===== src/rtl/vert_pkg.sv =====
// Shared frame layout, status pack constants and TX state type for the
// motor command dispatcher.
package vert_pkg;

  localparam int unsigned FRAME_LEN = 5;
  localparam int unsigned FRAME_W   = 8 * FRAME_LEN;

  localparam int unsigned CH_LSB    = 0;
  localparam int unsigned CH_W      = 4;
  localparam int unsigned DIV_LSB   = 4;
  localparam int unsigned DIV_W     = 15;
  localparam int unsigned STEPS_LSB = 19;
  localparam int unsigned STEPS_W   = 15;
  localparam int unsigned DIR_BIT   = 34;

  localparam int unsigned CMD_W     = DIV_W + STEPS_W + 1;

  localparam int unsigned TAG_W     = 3;
  localparam int unsigned GROUP_W   = 5;

  typedef enum logic [1:0] {
    IDLE,
    SEND,
    GAP
  } txState_t;

  function automatic int unsigned groupCount(input int unsigned nch);
    return (nch + GROUP_W - 1) / GROUP_W;
  endfunction

endpackage


===== src/rtl/cmd_fifo.sv =====
// Per-channel command queue: registered occupancy, no fall-through, flushable.
module cmd_fifo #(
  parameter int unsigned WIDTH = 31,
  parameter int unsigned DEPTH = 4
) (
  input  logic             CLK_SE_AR,
  input  logic             rst_n,
  input  logic             push,
  input  logic [WIDTH-1:0] pushData,
  input  logic             pop,
  input  logic             flush,
  output logic             valid,
  output logic             full,
  output logic [WIDTH-1:0] headData
);

  localparam int unsigned AW = (DEPTH > 1) ? $clog2(DEPTH) : 1;
  localparam logic [AW:0] FULL_OCC = (AW + 1)'(DEPTH);

  logic [WIDTH-1:0] mem [DEPTH];
  logic [AW-1:0]    wrPtr;
  logic [AW-1:0]    rdPtr;
  logic [AW:0]      occ;
  logic             pushOk;
  logic             popOk;

  assign valid    = (occ != '0);
  assign full     = (occ == FULL_OCC);
  // Admission looks only at the current occupancy, so a same-cycle pop never frees room.
  assign pushOk   = push & ~full;
  assign popOk    = pop & valid;
  assign headData = valid ? mem[rdPtr] : '0;

  always_ff @(posedge CLK_SE_AR) begin
    if (!rst_n) begin
      wrPtr <= '0;
      rdPtr <= '0;
      occ   <= '0;
    end else if (flush) begin
      wrPtr <= '0;
      rdPtr <= '0;
      occ   <= '0;
    end else begin
      if (pushOk) wrPtr <= wrPtr + AW'(1);
      if (popOk)  rdPtr <= rdPtr + AW'(1);
      unique case ({pushOk, popOk})
        2'b10:   occ <= occ + (AW + 1)'(1);
        2'b01:   occ <= occ - (AW + 1)'(1);
        default: occ <= occ;
      endcase
    end
  end

  always_ff @(posedge CLK_SE_AR) begin
    if (rst_n && !flush && pushOk) mem[wrPtr] <= pushData;
  end

endmodule


===== src/rtl/motor_cmd_dispatch.sv =====
// UART frame parser feeding per-channel motor command queues, plus a
// free-running status transmitter reporting pending and limit-switch bits.
module motor_cmd_dispatch
  import vert_pkg::*;
#(
  parameter int unsigned NCH       = 10,
  parameter int unsigned DEPTH     = 4,
  parameter int unsigned TO_CYCLES = 2400000,
  parameter int unsigned BYTE_GAP  = 4095,
  parameter int unsigned PACK_GAP  = 262143
) (
  input  logic                 CLK_SE_AR,
  input  logic                 rst_n,
  input  logic [7:0]           rx_data,
  input  logic                 rx_valid,
  output logic [NCH-1:0]       cmd_valid,
  input  logic [NCH-1:0]       cmd_ready,
  output logic [DIV_W*NCH-1:0] cmd_div,
  output logic [DIV_W*NCH-1:0] cmd_steps,
  output logic [NCH-1:0]       cmd_dir,
  input  logic [NCH-1:0]       term,
  output logic [7:0]           tx_data,
  output logic                 tx_start,
  output logic [NCH-1:0]       ovf_flag,
  output logic                 frame_err
);

  localparam int unsigned G     = groupCount(NCH);
  localparam int unsigned PAD_W = GROUP_W * G;
  localparam logic [TAG_W-1:0] LAST_K = TAG_W'(2 * G - 1);
  localparam logic [31:0] TO_LOAD   = 32'(TO_CYCLES);
  localparam logic [31:0] BYTE_LOAD = 32'(BYTE_GAP - 1);
  localparam logic [31:0] PACK_LOAD = 32'(PACK_GAP - 1);

  // ---------------- frame parser ----------------
  logic [FRAME_W-1:0] frame;
  logic [2:0]         byteCnt;
  logic [31:0]        toCnt;
  logic               commit;
  logic               chOk;
  logic               isFlush;
  logic [4:0]         chIdx;
  logic [CMD_W-1:0]   cmdWord;

  assign commit  = (byteCnt == 3'(FRAME_LEN));
  assign chIdx   = {1'b0, frame[CH_LSB +: CH_W]};
  assign chOk    = (chIdx < 5'(NCH));
  assign isFlush = (frame[STEPS_LSB +: STEPS_W] == '0);
  assign cmdWord = {frame[DIR_BIT], frame[STEPS_LSB +: STEPS_W], frame[DIV_LSB +: DIV_W]};

  always_ff @(posedge CLK_SE_AR) begin
    if (!rst_n) begin
      frame     <= '0;
      byteCnt   <= '0;
      toCnt     <= '0;
      frame_err <= 1'b0;
    end else begin
      frame_err <= 1'b0;
      if (rx_valid) begin
        // A byte arriving on the commit cycle starts the next frame.
        frame   <= {rx_data, frame[FRAME_W-1:8]};
        toCnt   <= TO_LOAD;
        byteCnt <= commit ? 3'd1 : byteCnt + 3'd1;
      end else begin
        if (toCnt != '0) toCnt <= toCnt - 32'd1;
        if (commit) begin
          byteCnt <= '0;
        end else if (toCnt == 32'd1 && byteCnt != '0) begin
          byteCnt   <= '0;
          frame_err <= 1'b1;
        end
      end
      if (commit && !chOk) frame_err <= 1'b1;
    end
  end

  // ---------------- per-channel queues ----------------
  for (genvar c = 0; c < NCH; c++) begin : g_ch
    logic             chHit;
    logic             pushC;
    logic             flushC;
    logic             fullC;
    logic             ovfReg;
    logic [CMD_W-1:0] head;

    assign chHit  = commit && chOk && (chIdx == 5'(c));
    assign pushC  = chHit && !isFlush;
    assign flushC = chHit && isFlush;

    cmd_fifo #(
      .WIDTH (CMD_W),
      .DEPTH (DEPTH)
    ) u_fifo (
      .CLK_SE_AR (CLK_SE_AR),
      .rst_n     (rst_n),
      .push      (pushC),
      .pushData  (cmdWord),
      .pop       (cmd_valid[c] & cmd_ready[c]),
      .flush     (flushC),
      .valid     (cmd_valid[c]),
      .full      (fullC),
      .headData  (head)
    );

    always_ff @(posedge CLK_SE_AR) begin
      if (!rst_n)              ovfReg <= 1'b0;
      else if (flushC)         ovfReg <= 1'b0;
      else if (pushC && fullC) ovfReg <= 1'b1;
    end

    assign ovf_flag[c]                  = ovfReg;
    assign cmd_div[DIV_W*c +: DIV_W]    = head[DIV_W-1:0];
    assign cmd_steps[DIV_W*c +: DIV_W]  = head[DIV_W +: STEPS_W];
    assign cmd_dir[c]                   = head[CMD_W-1];
  end

  // ---------------- status transmitter ----------------
  txState_t           state;
  txState_t           nextState;
  logic [TAG_W-1:0]   k;
  logic [TAG_W-1:0]   kNext;
  logic [31:0]        gapCnt;
  logic [31:0]        gapNext;
  logic [PAD_W-1:0]   pPad;
  logic [PAD_W-1:0]   tPad;
  logic [GROUP_W-1:0] dataBits;

  always_comb begin
    pPad            = '0;
    tPad            = '0;
    pPad[NCH-1:0]   = cmd_valid;
    tPad[NCH-1:0]   = ~term;
    dataBits        = '0;
    for (int unsigned g = 0; g < G; g++) begin
      if (k == TAG_W'(g))     dataBits = pPad[GROUP_W*g +: GROUP_W];
      if (k == TAG_W'(g + G)) dataBits = tPad[GROUP_W*g +: GROUP_W];
    end
  end

  always_comb begin
    nextState = state;
    kNext     = k;
    gapNext   = gapCnt;
    unique case (state)
      IDLE: begin
        nextState = SEND;
        kNext     = '0;
      end
      SEND: begin
        nextState = GAP;
        if (k == LAST_K) begin
          gapNext = PACK_LOAD;
          kNext   = '0;
        end else begin
          gapNext = BYTE_LOAD;
          kNext   = k + TAG_W'(1);
        end
      end
      GAP: begin
        if (gapCnt == '0) nextState = SEND;
        else              gapNext   = gapCnt - 32'd1;
      end
      default: nextState = IDLE;
    endcase
  end

  always_ff @(posedge CLK_SE_AR) begin
    if (!rst_n) begin
      state    <= IDLE;
      k        <= '0;
      gapCnt   <= '0;
      tx_start <= 1'b0;
      tx_data  <= '0;
    end else begin
      state    <= nextState;
      k        <= kNext;
      gapCnt   <= gapNext;
      tx_start <= (state == SEND);
      if (state == SEND) tx_data <= {k, dataBits};
    end
  end

endmodule


===== config.mk =====
export PLATFORM = ihp-sg13g2
export DESIGN_NAME = motor_cmd_dispatch
export DESIGN_NICKNAME = d
export VERILOG_FILES = /design/src/rtl/vert_pkg.sv /design/src/rtl/cmd_fifo.sv /design/src/rtl/motor_cmd_dispatch.sv
export SDC_FILE = /design/constraint.sdc
export NUM_CORES = 1
export LEC_CHECK = 0
export ABC_AREA = 0
export BUFFER_PORTS_ARGS = -buffer_cell sg13g2_buf_2
export CORE_MARGIN = 24
export CORE_UTILIZATION = 55
export DETAILED_ROUTE_END_ITERATION = 10
export PLACE_DENSITY_LB_ADDON = 0.2
export SLEW_MARGIN = 15
export SYNTH_ARGS = -nofsm -noshare
export SYNTH_HDL_FRONTEND = slang
export SYNTH_HIERARCHICAL = 1
export SYNTH_SLANG_ARGS = --single-unit

===== constraint.sdc =====
create_clock -name CLK_SE_AR -period 2.1 [get_ports CLK_SE_AR]
set_input_delay 0.315 -clock CLK_SE_AR [delete_from_list [all_inputs] [get_ports CLK_SE_AR]]
set_output_delay 0.315 -clock CLK_SE_AR [all_outputs]
set_load 0.02 [all_outputs]

**After elaboration in Yosys (flattened, before gate mapping)**

Memories as Yosys holds them, arrays and structs flattened. A register that Yosys moved wholly into a read port is not among the register bits.
Index checks and enable logic that the tools add are counted.

- Multiply operators: 0
- Reduce and logical (&&, ||, !) cells: 118
- Magnitude comparators: 1
- Add/sub/neg operators: 44
- Shifts and indexed selects: 0
- Eq/ne operators: 48
- Multiplexer cells: 81
- Bitwise operators: 42
- Div/mod/pow operators: 0

Operators by type and width:

| kind | count |
|---|---|
| 31-bit two-way mux | 10 |
| 3-bit one-hot mux with 2 select lines | 11 |
| 32-bit one-hot mux with 2 select lines | 1 |
| 32-bit by 1-bit subtractor with 32-bit output (second input constant) | 2 |
| 1-bit logical AND | 63 |
| 22-bit two-way mux | 2 |
| 2-bit two-way mux | 21 |
| 2-bit by 1-bit adder with 2-bit output (second input constant) | 20 |
| 3-bit by 1-bit adder with 3-bit output (second input constant) | 12 |
| 3-bit nonzero test | 12 |
| 3-bit equality test (second input constant) | 11 |
| 32-bit by 1-bit equality test with 1-bit output (second input constant) | 1 |
| 32-bit logical NOT | 1 |
| 32-bit two-way mux | 1 |
| 32-bit nonzero test | 1 |
| 1-bit bitwise AND | 30 |
| 3-bit by 1-bit subtractor with 3-bit output (second input constant) | 10 |
| 2-bit nonzero test | 13 |
| 1-bit two-way mux | 24 |
| 2-bit by 1-bit equality test with 1-bit output (second input constant) | 11 |
| 2-bit equality test (second input constant) | 11 |
| 2-bit OR reduction | 11 |
| 5-bit two-way mux | 4 |
| 18-bit two-way mux | 1 |
| 18 further kinds | 50 |

- Memory bits (read-only): 0
- Bits in latches: 0
- Word-level logic and storage cells: 394
- Memories kept: 10
- Output and inout port bits: 340
- Flip-flop bits (word level): 202
- Bits in writable memories: 1,240
- Input bits: 31

Memories:

| memory | words | bits a word | read ports | clocked after memory_dff | write ports | line | text |
|---|---|---|---|---|---|---|---|
| g_ch[0].u_fifo.mem | 4 | 31 | 1 | 1 | 1 | cmd_fifo.sv:20 | `logic [WIDTH-1:0] mem [DEPTH];` |
| g_ch[1].u_fifo.mem | 4 | 31 | 1 | 1 | 1 | cmd_fifo.sv:20 |  |
| g_ch[2].u_fifo.mem | 4 | 31 | 1 | 1 | 1 | cmd_fifo.sv:20 |  |
| g_ch[3].u_fifo.mem | 4 | 31 | 1 | 1 | 1 | cmd_fifo.sv:20 |  |
| g_ch[4].u_fifo.mem | 4 | 31 | 1 | 1 | 1 | cmd_fifo.sv:20 |  |
| g_ch[5].u_fifo.mem | 4 | 31 | 1 | 1 | 1 | cmd_fifo.sv:20 |  |
| +4 memories | - | - | - | - | - | - |  |

**Logic depth before layout (Yosys ltp)**

Gate-level depths: netlist of run 1.

- Depth in word-level cells: 9
- Depth in mapped cells: 13
- Gate-level depth less buffers: 9

**Hierarchy**

Netlist of run 1, hierarchy kept.

By module, submodules not included:

| module | area each (µm²) | sequential area each (µm²) | instances | cells each |
|---|---|---|---|---|
| cmd_fifo | 11,381.7 | 6,515.5 | 10 | 396 |
| motor_cmd_dispatch | 12,432.0 | 6,466.5 | 1 | 785 |

**Worst setup path after synthesis of run 1**

OpenSTA, ideal clock, no wires.

- Path type: reg2reg
- Start point: register frame[26]
- End point: memory g_ch[8].u_fifo.mem[1][27]
- Data required time: 1.979 ns
- Buffers on the path: 5
- Cell stages (with the launch flop): 13
- Period minus slack after synthesis: 2.029 ns
- Slack: 0.071 ns
- Setup time: 0.121 ns
- Data arrival time: 1.908 ns
- Cells stage by stage: dfrbpq_1 > nor4_1 > nand4_1 > buf_1 > buf_1 > nor2b_1 > buf_2 > and2_1 > o21ai_1 > or3_1 > buf_8 > buf_16 > mux2_1

- Word-level cells in the longest chain between the ends: 7
- Elaborated cells on any way between the ends: 10
- Those cells by class: 2 x mux; 1 x bitwise; 7 x reduce/logical

Ends and longest elaborated chain:

| what | line | text |
|---|---|---|
| start, declared | motor_cmd_dispatch.sv:36 | `logic [FRAME_W-1:0] frame;` |
| start signal, assigned | motor_cmd_dispatch.sv:61 | `frame <= {rx_data, frame[FRAME_W-1:8]};` |
| 15-bit logical NOT | motor_cmd_dispatch.sv:48 | `assign isFlush = (frame[STEPS_LSB +: STEPS_W] == '0);` |
| 1-bit logical NOT | motor_cmd_dispatch.sv:87 | `assign pushC = chHit && !isFlush;` |
| 1-bit logical AND | motor_cmd_dispatch.sv:87 |  |
| named net g_ch[8].pushC | motor_cmd_dispatch.sv:80 | `logic pushC;` |
| 1-bit bitwise AND | cmd_fifo.sv:30 | `assign pushOk = push & ~full;` |
| 1-bit logical AND | cmd_fifo.sv:55 | `if (rst_n && !flush && pushOk) mem[wrPtr] <= pushData;` |
| 1-bit two-way mux | cmd_fifo.sv:55 |  |
| 1-bit two-way mux (not written as such) | cmd_fifo.sv:55 |  |
| end, declared | cmd_fifo.sv:20 |  |

The timed path passes the listed nets, and every way through them passes these cells.

**Final worst setup path of run 1**

- Start point: register byteCnt[0]
- End point: memory g_ch[2].u_fifo.mem[3][0]

- Elaborated cells on any way between the ends: 11
- Those cells by class: 1 x eq/ne; 2 x mux; 1 x bitwise; 7 x reduce/logical

RTL lines:

| what | line | text |
|---|---|---|
| start, declared | motor_cmd_dispatch.sv:37 | `logic [2:0] byteCnt;` |
| start signal, assigned | motor_cmd_dispatch.sv:63 | `byteCnt <= commit ? 3'd1 : byteCnt + 3'd1;` |
| 3-bit equality test | motor_cmd_dispatch.sv:45 | `assign commit = (byteCnt == 3'(FRAME_LEN));` |
| 1-bit logical AND (2 in a row) | motor_cmd_dispatch.sv:86 | `assign chHit = commit && chOk && (chIdx == 5'(c));` |
| 1-bit logical AND | motor_cmd_dispatch.sv:87 |  |
| named net g_ch[2].pushC | motor_cmd_dispatch.sv:80 |  |
| 1-bit bitwise AND | cmd_fifo.sv:30 |  |
| 1-bit logical AND | cmd_fifo.sv:55 |  |
| 1-bit two-way mux | cmd_fifo.sv:55 |  |
| 1-bit two-way mux (not written as such) | cmd_fifo.sv:55 |  |
| end, declared | cmd_fifo.sv:20 |  |

The timed path passes the listed nets, and every way through them passes these cells.

==> flow_metrics.env, run 1 <==
export IMPL_status="complete, but fails checks"
export IMPL_period_needed_ns=1.965
export IMPL_holdWs_ns=0.1044
export IMPL_dp_final_hpwl_mm=190.4
export IMPL_setup_ws_ns=0.1353
export IMPL_relSlewSlack_pct=68.93
export IMPL_drv_fanout=2
export IMPL_cts_root_buffer="buf_16"
export IMPL_clk_pin_slew_ns=0.02
export IMPL_clockBufferDepth=4
export IMPL_wl_per_cell_um=34.59
export IMPL_gp_congestion=0.5279
export IMPL_cts_buffers_inserted=232
export IMPL_cts_max_level=5
export IMPL_arrival_ns=2.27
export IMPL_synth_area_leaders="dfrbpq_1, mux2_1, mux4_1"
export IMPL_cts_tree="built"
export IMPL_max_stage_delay_ns=0.26
export IMPL_fin_skew_ns=0.01040
export IMPL_maxCapViolCount=0
export IMPL_grt_ovfl_total=0
export IMPL_grt_pass1_wl_mm=363.5
export IMPL_syn_inst=4745
export IMPL_area_growth_syn_to_layout_pct=19.78
export IMPL_finalHoldViolations=0
export IMPL_synth_top_area_share_pct=56.73
export IMPL_antenna_left=0
export IMPL_postRouteWirelength_mm=248.5
export IMPL_drtPass1Iterations=4
export IMPL_holdPathStages=3
export IMPL_p_leak_nw=5889
export IMPL_vias=41760
export IMPL_antenna_found_initial=2
export IMPL_power_density_nw_per_um2=423.5
export IMPL_start_util_pct=55.33
export IMPL_cp_slowest_cell="buf_1"
export IMPL_fin_crit_sh_pct=93.56
export IMPL_std_cell_rows=126
export IMPL_die_w_um=527.1
export IMPL_violations="fanout limit"
export IMPL_crit_path_end_kind="register"
export IMPL_placed_cell_area_um2=139600
export IMPL_clk_latency_ns=0.43
export IMPL_worstMarginPinSlew_ns=0.7791
export IMPL_fmax_mhz=509.0
export IMPL_synth_cell_type_count=39
export IMPL_die_h_um=527.1
export IMPL_cts_sinks=1462
export IMPL_core_area_um2=228200
export IMPL_worstSetupStartpointType="register"
export IMPL_drc=0
export IMPL_yosys_most_used_dff="dfrbpq_1"
export IMPL_grt_usage_pct=11.25
export IMPL_finalSetupViolations=0
export IMPL_dp_cells=6890
export IMPL_num_io_pins=371
export IMPL_ys_seq_area_share_pct=56.73
export IMPL_drive_gt1_share_pct=12.83
export IMPL_nNetsFinal=7200
export IMPL_drt_iter0_drc=1789
export IMPL_portBuffers=370
export IMPL_avgSynthCellArea_um2=26.61
export IMPL_grt_max_degree=17
export IMPL_ir_worst_vdd_mv=10.22
export IMPL_dp_worst_setup_slack_ns=-0.06703
export IMPL_criticalPathCategory="reg2reg"
export IMPL_grt_pass1_vias=45473
export IMPL_nWellTaps=0
export IMPL_fillers=10005
export IMPL_crit_chain="nand3b_1 -> buf_4 -> nor3_2 -> buf_2 -> and2_1 -> and2_1 -> and2_1 -> o21ai_1 -> nor2_2 -> buf_1 -> mux2_1"
export IMPL_die_area_um2=277800
export IMPL_slew_violations=0
export IMPL_cp_required_ns=2.40
export IMPL_final_area_um2=151200
export IMPL_ys_seq_elements=1462
export IMPL_hold_class="in2reg"
export IMPL_vias_per_cell=5.815
export IMPL_worstRegToRegCells=11
export IMPL_synth_area_leader_cell="dfrbpq_1"
export IMPL_crit_top_cell="and2_1"
export IMPL_synthesis_area_um2=126200
export IMPL_worst_path_max_fanout=7
export IMPL_fin_cells=7182
export IMPL_yosysWarnings=13
==> worst paths after layout <==
| kind | endpoint | start | slack (ns) |
|---|---|---|---|
| worst min register to register | g_ch[2].ovfReg | g_ch[2].ovfReg | 0.29 |
| worst max-delay path | g_ch[2].u_fifo/mem[3][0] | byteCnt[0] | 0.14 |
| worst min-delay path | frame[38] | rx_data[6] | 0.10 |
| worst max register to register | g_ch[2].u_fifo/mem[3][0] | byteCnt[0] | 0.14 |
==> placed cells by master, fill, tap and decap left out, drive strengths merged, types with 4 or more instances in the layout <==
master,instances
and4,5
a21o,4
mux4,315
nand2,144
a21oi,121
nor3,64
or3,26
xor2,52
buf,1358
or4,15
nor4,28
xnor2,5
nor2,163
antennanp,5
tiehi,1462
nand3,33
nor2b,27
nand2b,49
o21ai,86
and3,17
nand4,13
mux2,1264
a22oi,7
and2,369
inv,37
dfrbpq,1462
or2,5
a221oi,6
nand3b,38
==> cell families after synthesis <==
family,synth area share [%]
buf+inv,5.930
flops,56.73
other cells,0.06323
compound gates,1.657
mux,27.67
xor+xnor,0.6553
simple gates,7.292
==> metrics by stage <==
step | utilization, % | power [mW] | TNS [ns]
2_1_floorplan | - | 38.89 | 0
3_3_place_gp | 61.21 | 39.16 | -0.4870
3_5_place_dp | 61.21 | 39.19 | -3.410
4_1_cts | 66.05 | 64.08 | 0
5_1_grt | 66.27 | 65.28 | -0.01002
6_report | 66.28 | 64.04 | 0
==> flip-flops by register name (all words and copies together), names as in the netlist, named ones only <==
register	count
frame_err	1
gapCnt	32
tx_data	8
g_ch.ovfReg	10
byteCnt	3
frame	40
tx_start	1
toCnt	32
k	3
g_ch.u_fifo/wrPtr	20
g_ch.u_fifo/occ	30
g_ch.u_fifo/rdPtr	20
g_ch.u_fifo/mem	1240
state	2
==> critical path: cells and delay by family, from the launching register on <==
| kind | cells | cell delay, ns |
|---|---|---|
| flip-flops | 1 | 0.20 |
| multiplexers | 1 | 0.21 |
| AO/OA/AOI/OAI | 1 | 0.11 |
| buffers and inverters | 3 | 0.48 |
| AND/OR/NAND/NOR | 6 | 0.85 |
==> power breakdown <==
part | internal, mW | switching, mW
Sequential | 37.9 | 0.0663
Clock | 16.7 | 8.40
Combinational | 0.220 | 0.792
==> cells in the mapped netlist (13+ instances only) <==
| library cell | n |
|---|---|
| nor4_1 | 22 |
| inv_1 | 35 |
| nor2_1 | 153 |
| nor2b_1 | 27 |
| o21ai_1 | 86 |
| mux4_1 | 315 |
| dfrbpq_1 | 1462 |
| nand2_1 | 143 |
| nor3_1 | 54 |
| a21oi_1 | 121 |
| nand3_1 | 33 |
| and2_1 | 369 |
| buf_2 | 44 |
| nand4_1 | 13 |
| mux2_1 | 1264 |
| buf_1 | 164 |
| and3_1 | 17 |
| or4_1 | 15 |
| xor2_1 | 52 |
| nand2b_1 | 39 |
| buf_8 | 81 |
| or3_1 | 16 |
| nand3b_1 | 38 |
| buf_16 | 80 |
==> what timing repair did <==
| action | CTS | global route |
|---|---|---|
| hold buffers | 2 | 0 |
| setup endpoints to repair | 109 | 622 |
| hold endpoints to repair | 2 | 0 |
| pin swaps | 2 | 12 |
| setup buffers | 4 | 39 |
| resized for setup | 6 | 24 |
==> metal layers <==
metal	global-route usage (%)	routed length, µm
Metal3	19.21	116200
Metal4	0.1998	3594
Metal2	26.21	128700
Metal5	0	4
==> layout make-up <==
type,instances,area (µm²),share of cell area [%]
diodes,5,27.22,0.01800
clock inverters,1,7.258,0.004799
inverters,36,197.8,0.1308
multi-input cells,2856,47100,31.15
flip-flops and latches,1462,71630,47.37
tie cells,1462,10610,7.017
clock buffers,241,10930,7.229
repair buffers,1119,10710,7.085
Note: power is estimated with default switching activity, not from simulation.
==> run 2, diff against run 1 <==
--- a/config.mk
+++ b/config.mk
@@ -10,6 +10,7 @@
 export CORE_MARGIN = 24
 export CORE_UTILIZATION = 55
 export DETAILED_ROUTE_END_ITERATION = 10
+export MAX_ROUTING_LAYER = Metal4
 export PLACE_DENSITY_LB_ADDON = 0.2
 export SLEW_MARGIN = 15
 export SYNTH_ARGS = -nofsm -noshare
==> flow_metrics.env, run 2 (synthesis gave the netlist of run 1 again) <==
export IMPL_wl_metal2_mm=128.5
export IMPL_nWellTaps=0
export IMPL_reg_largest_list="g_ch.u_fifo/mem (1240), frame (40)"
export IMPL_die_w_um=527.1
export IMPL_maxCapViolCount=0
export IMPL_multi_input_area_um2=47100
export IMPL_vias=41670
export IMPL_seqCellArea_um2=71630
export IMPL_dp_worst_setup_slack_ns=-0.06703
export IMPL_crit_path_end_kind="register"
export IMPL_drt_iter0_drc=1686
export IMPL_crit_top_cell="and2_1"
export IMPL_combPwrFrac_pct=1.6
export IMPL_clockBufferDepth=4
export IMPL_gp_congestion=0.6559
export IMPL_cp_endpoint="g_ch[1].u_fifo/mem[3][2]"
export IMPL_metal3WireLength_mm=116.1
export IMPL_drive_gt1_share_pct=12.79
export IMPL_worstRegToRegCells=12
export IMPL_largest_reg_flops=1240
export IMPL_fin_skew_ns=0.01117
export IMPL_grt_usage_pct=15.50
export IMPL_final_common_cell="tiehi"
export IMPL_cts_tree="built"
export IMPL_antenna_found_initial=2
export IMPL_die_area_um2=277800
export IMPL_fin_crit_sh_pct=95.85
export IMPL_grt_ovfl_total=0
export IMPL_antenna_left=0
export IMPL_p_sw_mw=9.257
export IMPL_switching_share_pct=14.46
export IMPL_grt_pass1_wl_mm=364.3
export IMPL_crit_cells=12
export IMPL_p_leak_nw=5894
export IMPL_worst_path_max_fanout=8
export IMPL_r2r_slack_ns=0.09
export IMPL_cts_buffers_inserted=232
export IMPL_arrival_ns=2.32
export IMPL_cp_required_ns=2.41
export IMPL_nNetsFinal=7191
export IMPL_vias_per_cell=5.813
export IMPL_dp_cells=6890
export IMPL_fillers=10016
export IMPL_hp_start="rx_data[2]"
export IMPL_finalSetupViolations=0
export IMPL_diodes=0
export IMPL_crit_chain="nand3b_1 -> buf_4 -> nor3_2 -> buf_2 -> and2_1 -> and2_1 -> and2_1 -> o21ai_1 -> buf_1 -> nor2_2 -> buf_2 -> mux2_1"
export IMPL_violations="fanout limit"
export IMPL_wl_metal4_mm=3.911
export IMPL_final_cell_mix="tiehi, dfrbpq_1, mux2_1"
export IMPL_drv_fanout=1
export IMPL_worstMarginPinSlew_ns=0.6521
export IMPL_die_h_um=527.1
export IMPL_grt_pass1_vias=45745
export IMPL_reg2reg_to="g_ch[1].u_fifo/mem[3][2]"
export IMPL_drtPass1Iterations=5
export IMPL_cts_max_level=5
export IMPL_num_io_pins=371
export IMPL_seqPwrFrac_pct=59.2
export IMPL_p_int_mw=54.78
export IMPL_start_util_pct=55.33
export IMPL_slew_violations=0
export IMPL_placed_cell_area_um2=139600
export IMPL_cts_root_buffer="buf_16"
export IMPL_final_area_um2=151100
export IMPL_std_cell_rows=126
export IMPL_worstSetupStartpointType="register"
export IMPL_postRouteWirelength_mm=248.5
export IMPL_clk_pin_slew_ns=0.03
export IMPL_fin_cells=7168
export IMPL_clkPwrFrac_pct=39.2
export IMPL_largest_register="g_ch.u_fifo/mem"
export IMPL_dp_final_hpwl_mm=190.4
export IMPL_drc=0
export IMPL_power_density_nw_per_um2=423.9
export IMPL_grt_max_degree=17
export IMPL_criticalPathCategory="reg2reg"
export IMPL_cp_buffers_inverters=4
export IMPL_wl_per_cell_um=34.67
export IMPL_setup_ws_ns=0.08706
export IMPL_crit_family="simple AND/OR/NAND/NOR gates"
export IMPL_period_needed_ns=2.013
export IMPL_clk_latency_ns=0.43
export IMPL_finalHoldViolations=0
export IMPL_status="complete, but fails checks"
export IMPL_startpoint="byteCnt[0]"
export IMPL_ir_worst_vdd_mv=10.24
export IMPL_cp_slowest_cell="buf_2"
export IMPL_holdWs_ns=0.09650
export IMPL_max_stage_delay_ns=0.23
export IMPL_r2r_start="byteCnt[0]"
export IMPL_hold_class="in2reg"
export IMPL_area_growth_syn_to_layout_pct=19.66
export IMPL_core_area_um2=228200
export IMPL_rsz0062_at_grt="yes"
export IMPL_cts_sinks=1462
export IMPL_portBuffers=370
export IMPL_relSlewSlack_pct=73.99
export IMPL_fmax_mhz=496.8
[run 2: layout make-up]
| cell class | count | share of cell area [%] |
|---|---|---|
| Inverter | 36 | 0.1309 |
| Sequential cell | 1462 | 47.41 |
| Tie cell | 1462 | 7.023 |
| Clock buffer | 241 | 7.236 |
| Multi-Input combinational cell | 2856 | 31.18 |
| Clock inverter | 1 | 0.004804 |
| Timing Repair Buffer | 1110 | 7.017 |
[run 2: worst min path at each step]
stage | endpoint | slack [ns] | depth (start not counted)
floorplan | gapCnt[31] | 0.26 | 2
global placement | g_ch[2].ovfReg | 0.27 | 2
CTS | frame[36] | 0.003 | 3
finish | frame[34] | 0.1 | 3
global route | frame[38] | 0.02 | 3
detailed placement | g_ch[1].ovfReg | 0.28 | 2
[run 2: stage by stage]
step,power [mW],TNS (ns),util [%]
3_3_place_gp,39.16,-0.4870,61.21
4_1_cts,64.08,0,66.05
5_1_grt,65.28,-0.5067,66.22
2_1_floorplan,38.89,0,-
3_5_place_dp,39.19,-3.410,61.21
6_report,64.04,0,66.22
[run 2: layer usage]
metal / global-route usage [%] / part of all wire (%) / vias to the layer above
Metal2: 26.10 / 52 / 19252
Metal3: 19.20 / 47 / 457
Metal1: - / - / 21961
Metal5: - / 0 / -
Metal4: 0.3197 / 1.6 / 0
[run 2: what timing repair did]
action / CTS / global route
pin swaps: 2 / 9
setup buffers: 4 / 30
endpoints found under the hold margin: 2 / 0
hold buffers: 2 / 0
setup endpoints to repair: 109 / 607
resized for setup: 6 / 19
[run 2: worst register-to-register path, delay by kind of cell, from the launching register on]
| kind | cells | stage delay [ns] |
|---|---|---|
| AO/OA/AOI/OAI | 1 | 0.09 |
| buffers and inverters | 4 | 0.56 |
| flip-flops | 1 | 0.20 |
| multiplexers | 1 | 0.20 |
| AND/OR/NAND/NOR | 6 | 0.86 |
[run 2: power by group through the flow]
stage	combinational, mW	sequential (mW)	clock, mW
2_1_floorplan	0.632	38.3	0
3_3_place_gp	0.931	38.2	0
3_5_place_dp	0.948	38.2	0
4_1_cts	0.960	37.9	25.2
5_1_grt	1.15	37.9	26.2
6_report	1.01	37.9	25.1
==> run 3, diff against run 2 <==
--- a/config.mk
+++ b/config.mk
@@ -7,6 +7,7 @@
 export LEC_CHECK = 0
 export ABC_AREA = 0
 export BUFFER_PORTS_ARGS = -buffer_cell sg13g2_buf_2
+export CORE_ASPECT_RATIO = 1.2
 export CORE_MARGIN = 24
 export CORE_UTILIZATION = 55
 export DETAILED_ROUTE_END_ITERATION = 10
==> constraint.sdc (replaced) <==
create_clock -name CLK_SE_AR -period 1.64 [get_ports CLK_SE_AR]
set_input_delay 0.246 -clock CLK_SE_AR [delete_from_list [all_inputs] [get_ports CLK_SE_AR]]
set_output_delay 0.246 -clock CLK_SE_AR [all_outputs]
set_load 0.02 [all_outputs]
==> flow_metrics.env, run 3 (synthesis gave the netlist of run 1 again) <==
export IMPL_status="complete, but fails checks"
export IMPL_violations="fanout limit, setup timing"
export IMPL_cp_slowest_cell="dfrbpq_1"
export IMPL_vias=43631
export IMPL_core_area_um2=228100
export IMPL_seqCellArea_um2=71720
export IMPL_grt_ovfl_total=0
export IMPL_std_cell_rows=138
export IMPL_cp_required_ns=1.95
export IMPL_die_w_um=485.4
export IMPL_fillers=8580
export IMPL_reg_largest_list="g_ch.u_fifo/mem (1240), frame (40)"
export IMPL_nNetsFinal=7545
export IMPL_vias_per_cell=5.794
export IMPL_drc=0
export IMPL_final_util_pct=73.07
export IMPL_portBuffers=370
export IMPL_drive_gt1_share_pct=18.33
export IMPL_worstSetupStartpointType="register"
export IMPL_cts_max_level=5
export IMPL_drv_fanout=2
export IMPL_dp_final_hpwl_mm=190.2
export IMPL_holdWs_ns=0.1258
export IMPL_finalSetupViolations=1199
export IMPL_max_stage_delay_ns=0.17
export IMPL_cts_tree="built"
export IMPL_criticalPathCategory="reg2reg"
export IMPL_p_leak_nw=5473
export IMPL_largest_register="g_ch.u_fifo/mem"
export IMPL_finalHoldViolations=0
export IMPL_setup_ws_ns=-0.1826
export IMPL_power_total_mw=82.26
export IMPL_clk_pin_slew_ns=0.02
export IMPL_drtPass1Iterations=5
export IMPL_num_io_pins=371
export IMPL_fmax_mhz=548.7
export IMPL_postRouteWirelength_mm=261.7
export IMPL_rsz0062_at_grt="yes"
export IMPL_cts_sinks=1462
export IMPL_start_util_pct=55.35
export IMPL_grt_usage_pct=16.15
export IMPL_area_growth_syn_to_layout_pct=32.02
export IMPL_crit_top_cell="buf_1"
export IMPL_nWellTaps=0
export IMPL_final_cell_mix="tiehi, dfrbpq_1, mux2_1"
export IMPL_die_h_um=572.8
export IMPL_wl_per_cell_um=34.75
export IMPL_crit_chain="nand3b_1 -> buf_1 -> nor3_2 -> buf_1 -> buf_2 -> nand2b_2 -> buf_8 -> nor2_2 -> buf_1 -> buf_1 -> buf_1 -> buf_1 -> buf_1 -> buf_1 -> buf_1 -> buf_1 -> buf_1 -> nor3_1"
export IMPL_grt_max_degree=17
export IMPL_crit_path_end_kind="register"
export IMPL_clk_latency_ns=0.44
export IMPL_antenna_found_initial=3
export IMPL_largest_reg_flops=1240
export IMPL_arrival_ns=2.13
export IMPL_slew_violations=0
export IMPL_worst_path_max_fanout=3
export IMPL_fin_crit_sh_pct=111.1
export IMPL_cts_root_buffer="buf_16"
export IMPL_maxCapViolCount=0
export IMPL_grt_pass1_vias=46825
export IMPL_die_area_um2=278000
export IMPL_fin_skew_ns=0.01488
export IMPL_relSlewSlack_pct=77.59
export IMPL_period_needed_ns=1.823
export IMPL_hold_class="in2reg"
export IMPL_grt_pass1_wl_mm=377.2
export IMPL_antenna_left=0
export IMPL_crit_family="buffers and inverters"
export IMPL_drt_iter0_drc=1933
export IMPL_gp_congestion=0.6463
export IMPL_worstMarginPinSlew_ns=0.5618
export IMPL_clockBufferDepth=4
export IMPL_cp_buffers_inverters=13
export IMPL_final_common_cell="tiehi"
export IMPL_cts_buffers_inserted=232
export IMPL_power_density_nw_per_um2=493.6
export IMPL_ir_worst_vdd_mv=24.05
export IMPL_multi_input_area_um2=47460
-- run 3: cell count changes in the layout (fill, tap and decap cells not counted), moves of 10 or more --
cell / before / now
dfrbpq_2: 4 / 56
nor2b_1: 27 / 13
buf_1: 491 / 534
buf_16: 244 / 457
nor4_2: 8 / 18
buf_8: 73 / 365
nor4_1: 20 / 10
buf_4: 44 / 34
buf_2: 497 / 307
dfrbpq_1: 1458 / 1406
and2_2: 0 / 63
nor2b_2: 0 / 14
and2_1: 369 / 306
-- run 3: final timing paths --
kind | startpoint | end | slack [ns] | cells after the start
setup / recovery | byteCnt[1] | g_ch[3].ovfReg | -0.18 | 18
hold / removal | rx_valid | byteCnt[0] | 0.13 | 3
setup reg to reg | byteCnt[1] | g_ch[3].ovfReg | -0.18 | 18
hold reg to reg | g_ch[0].ovfReg | g_ch[0].ovfReg | 0.29 | 2
-- run 3: layer usage --
metal	routed length (µm)	part of all wire, %	GRT usage, %	vias to the layer above
Metal5	0	0	-	-
Metal4	5271	2.0	0.2862	0
Metal3	114100	44	18.80	637
Metal2	142300	54	28.73	20268
Metal1	-	-	-	22726
-- run 3: tightest hold or removal path: cells and delay by family --
family | cells | cell delay, ns
compound gates | 1 | 0.07
simple gates | 1 | 0.07
buf+inv | 1 | 0.12
-- run 3: layout make-up --
| type | instances | area share (%) |
|---|---|---|
| Antenna cell | 8 | 0.02613 |
| Clock buffer | 241 | 6.559 |
| Clock inverter | 1 | 0.004354 |
| Inverter | 36 | 0.1187 |
| Multi-Input combinational cell | 2856 | 28.48 |
| Sequential cell | 1462 | 43.03 |
| Tie cell | 1462 | 6.366 |
| Timing Repair Buffer | 1464 | 15.41 |
-- run 3: report_power, final --
part | switching [mW] | internal (mW)
clock network | 10.8 | 21.4
logic | 1.07 | 0.400
registers | 0.0823 | 48.5
total | 12.0 | 70.3
-- run 3: timing repair --
action,in CTS,in global routing
hold buffers,8,0
setup endpoints to repair,1570,1612
setup buffers,185,113
gates resized for setup,556,366
pin swaps,155,127
endpoints found under the hold margin,8,0
-- run 3: per-stage QoR --
stage | std cells | setup slack (ns) | setup TNS (ns) | instance area [µm²]
after floorplan | 6196 | -0.1250 | -49.76 | 136900
after global placement | 7025 | -0.3940 | -210.91 | 143800
after detailed placement | 7026 | -0.4035 | -229.71 | 143800
after CTS | 7452 | -0.1336 | -51.30 | 162300
after global routing | 7527 | -0.2986 | -256.42 | 166700
final | 7530 | -0.1826 | -102.76 | 166700
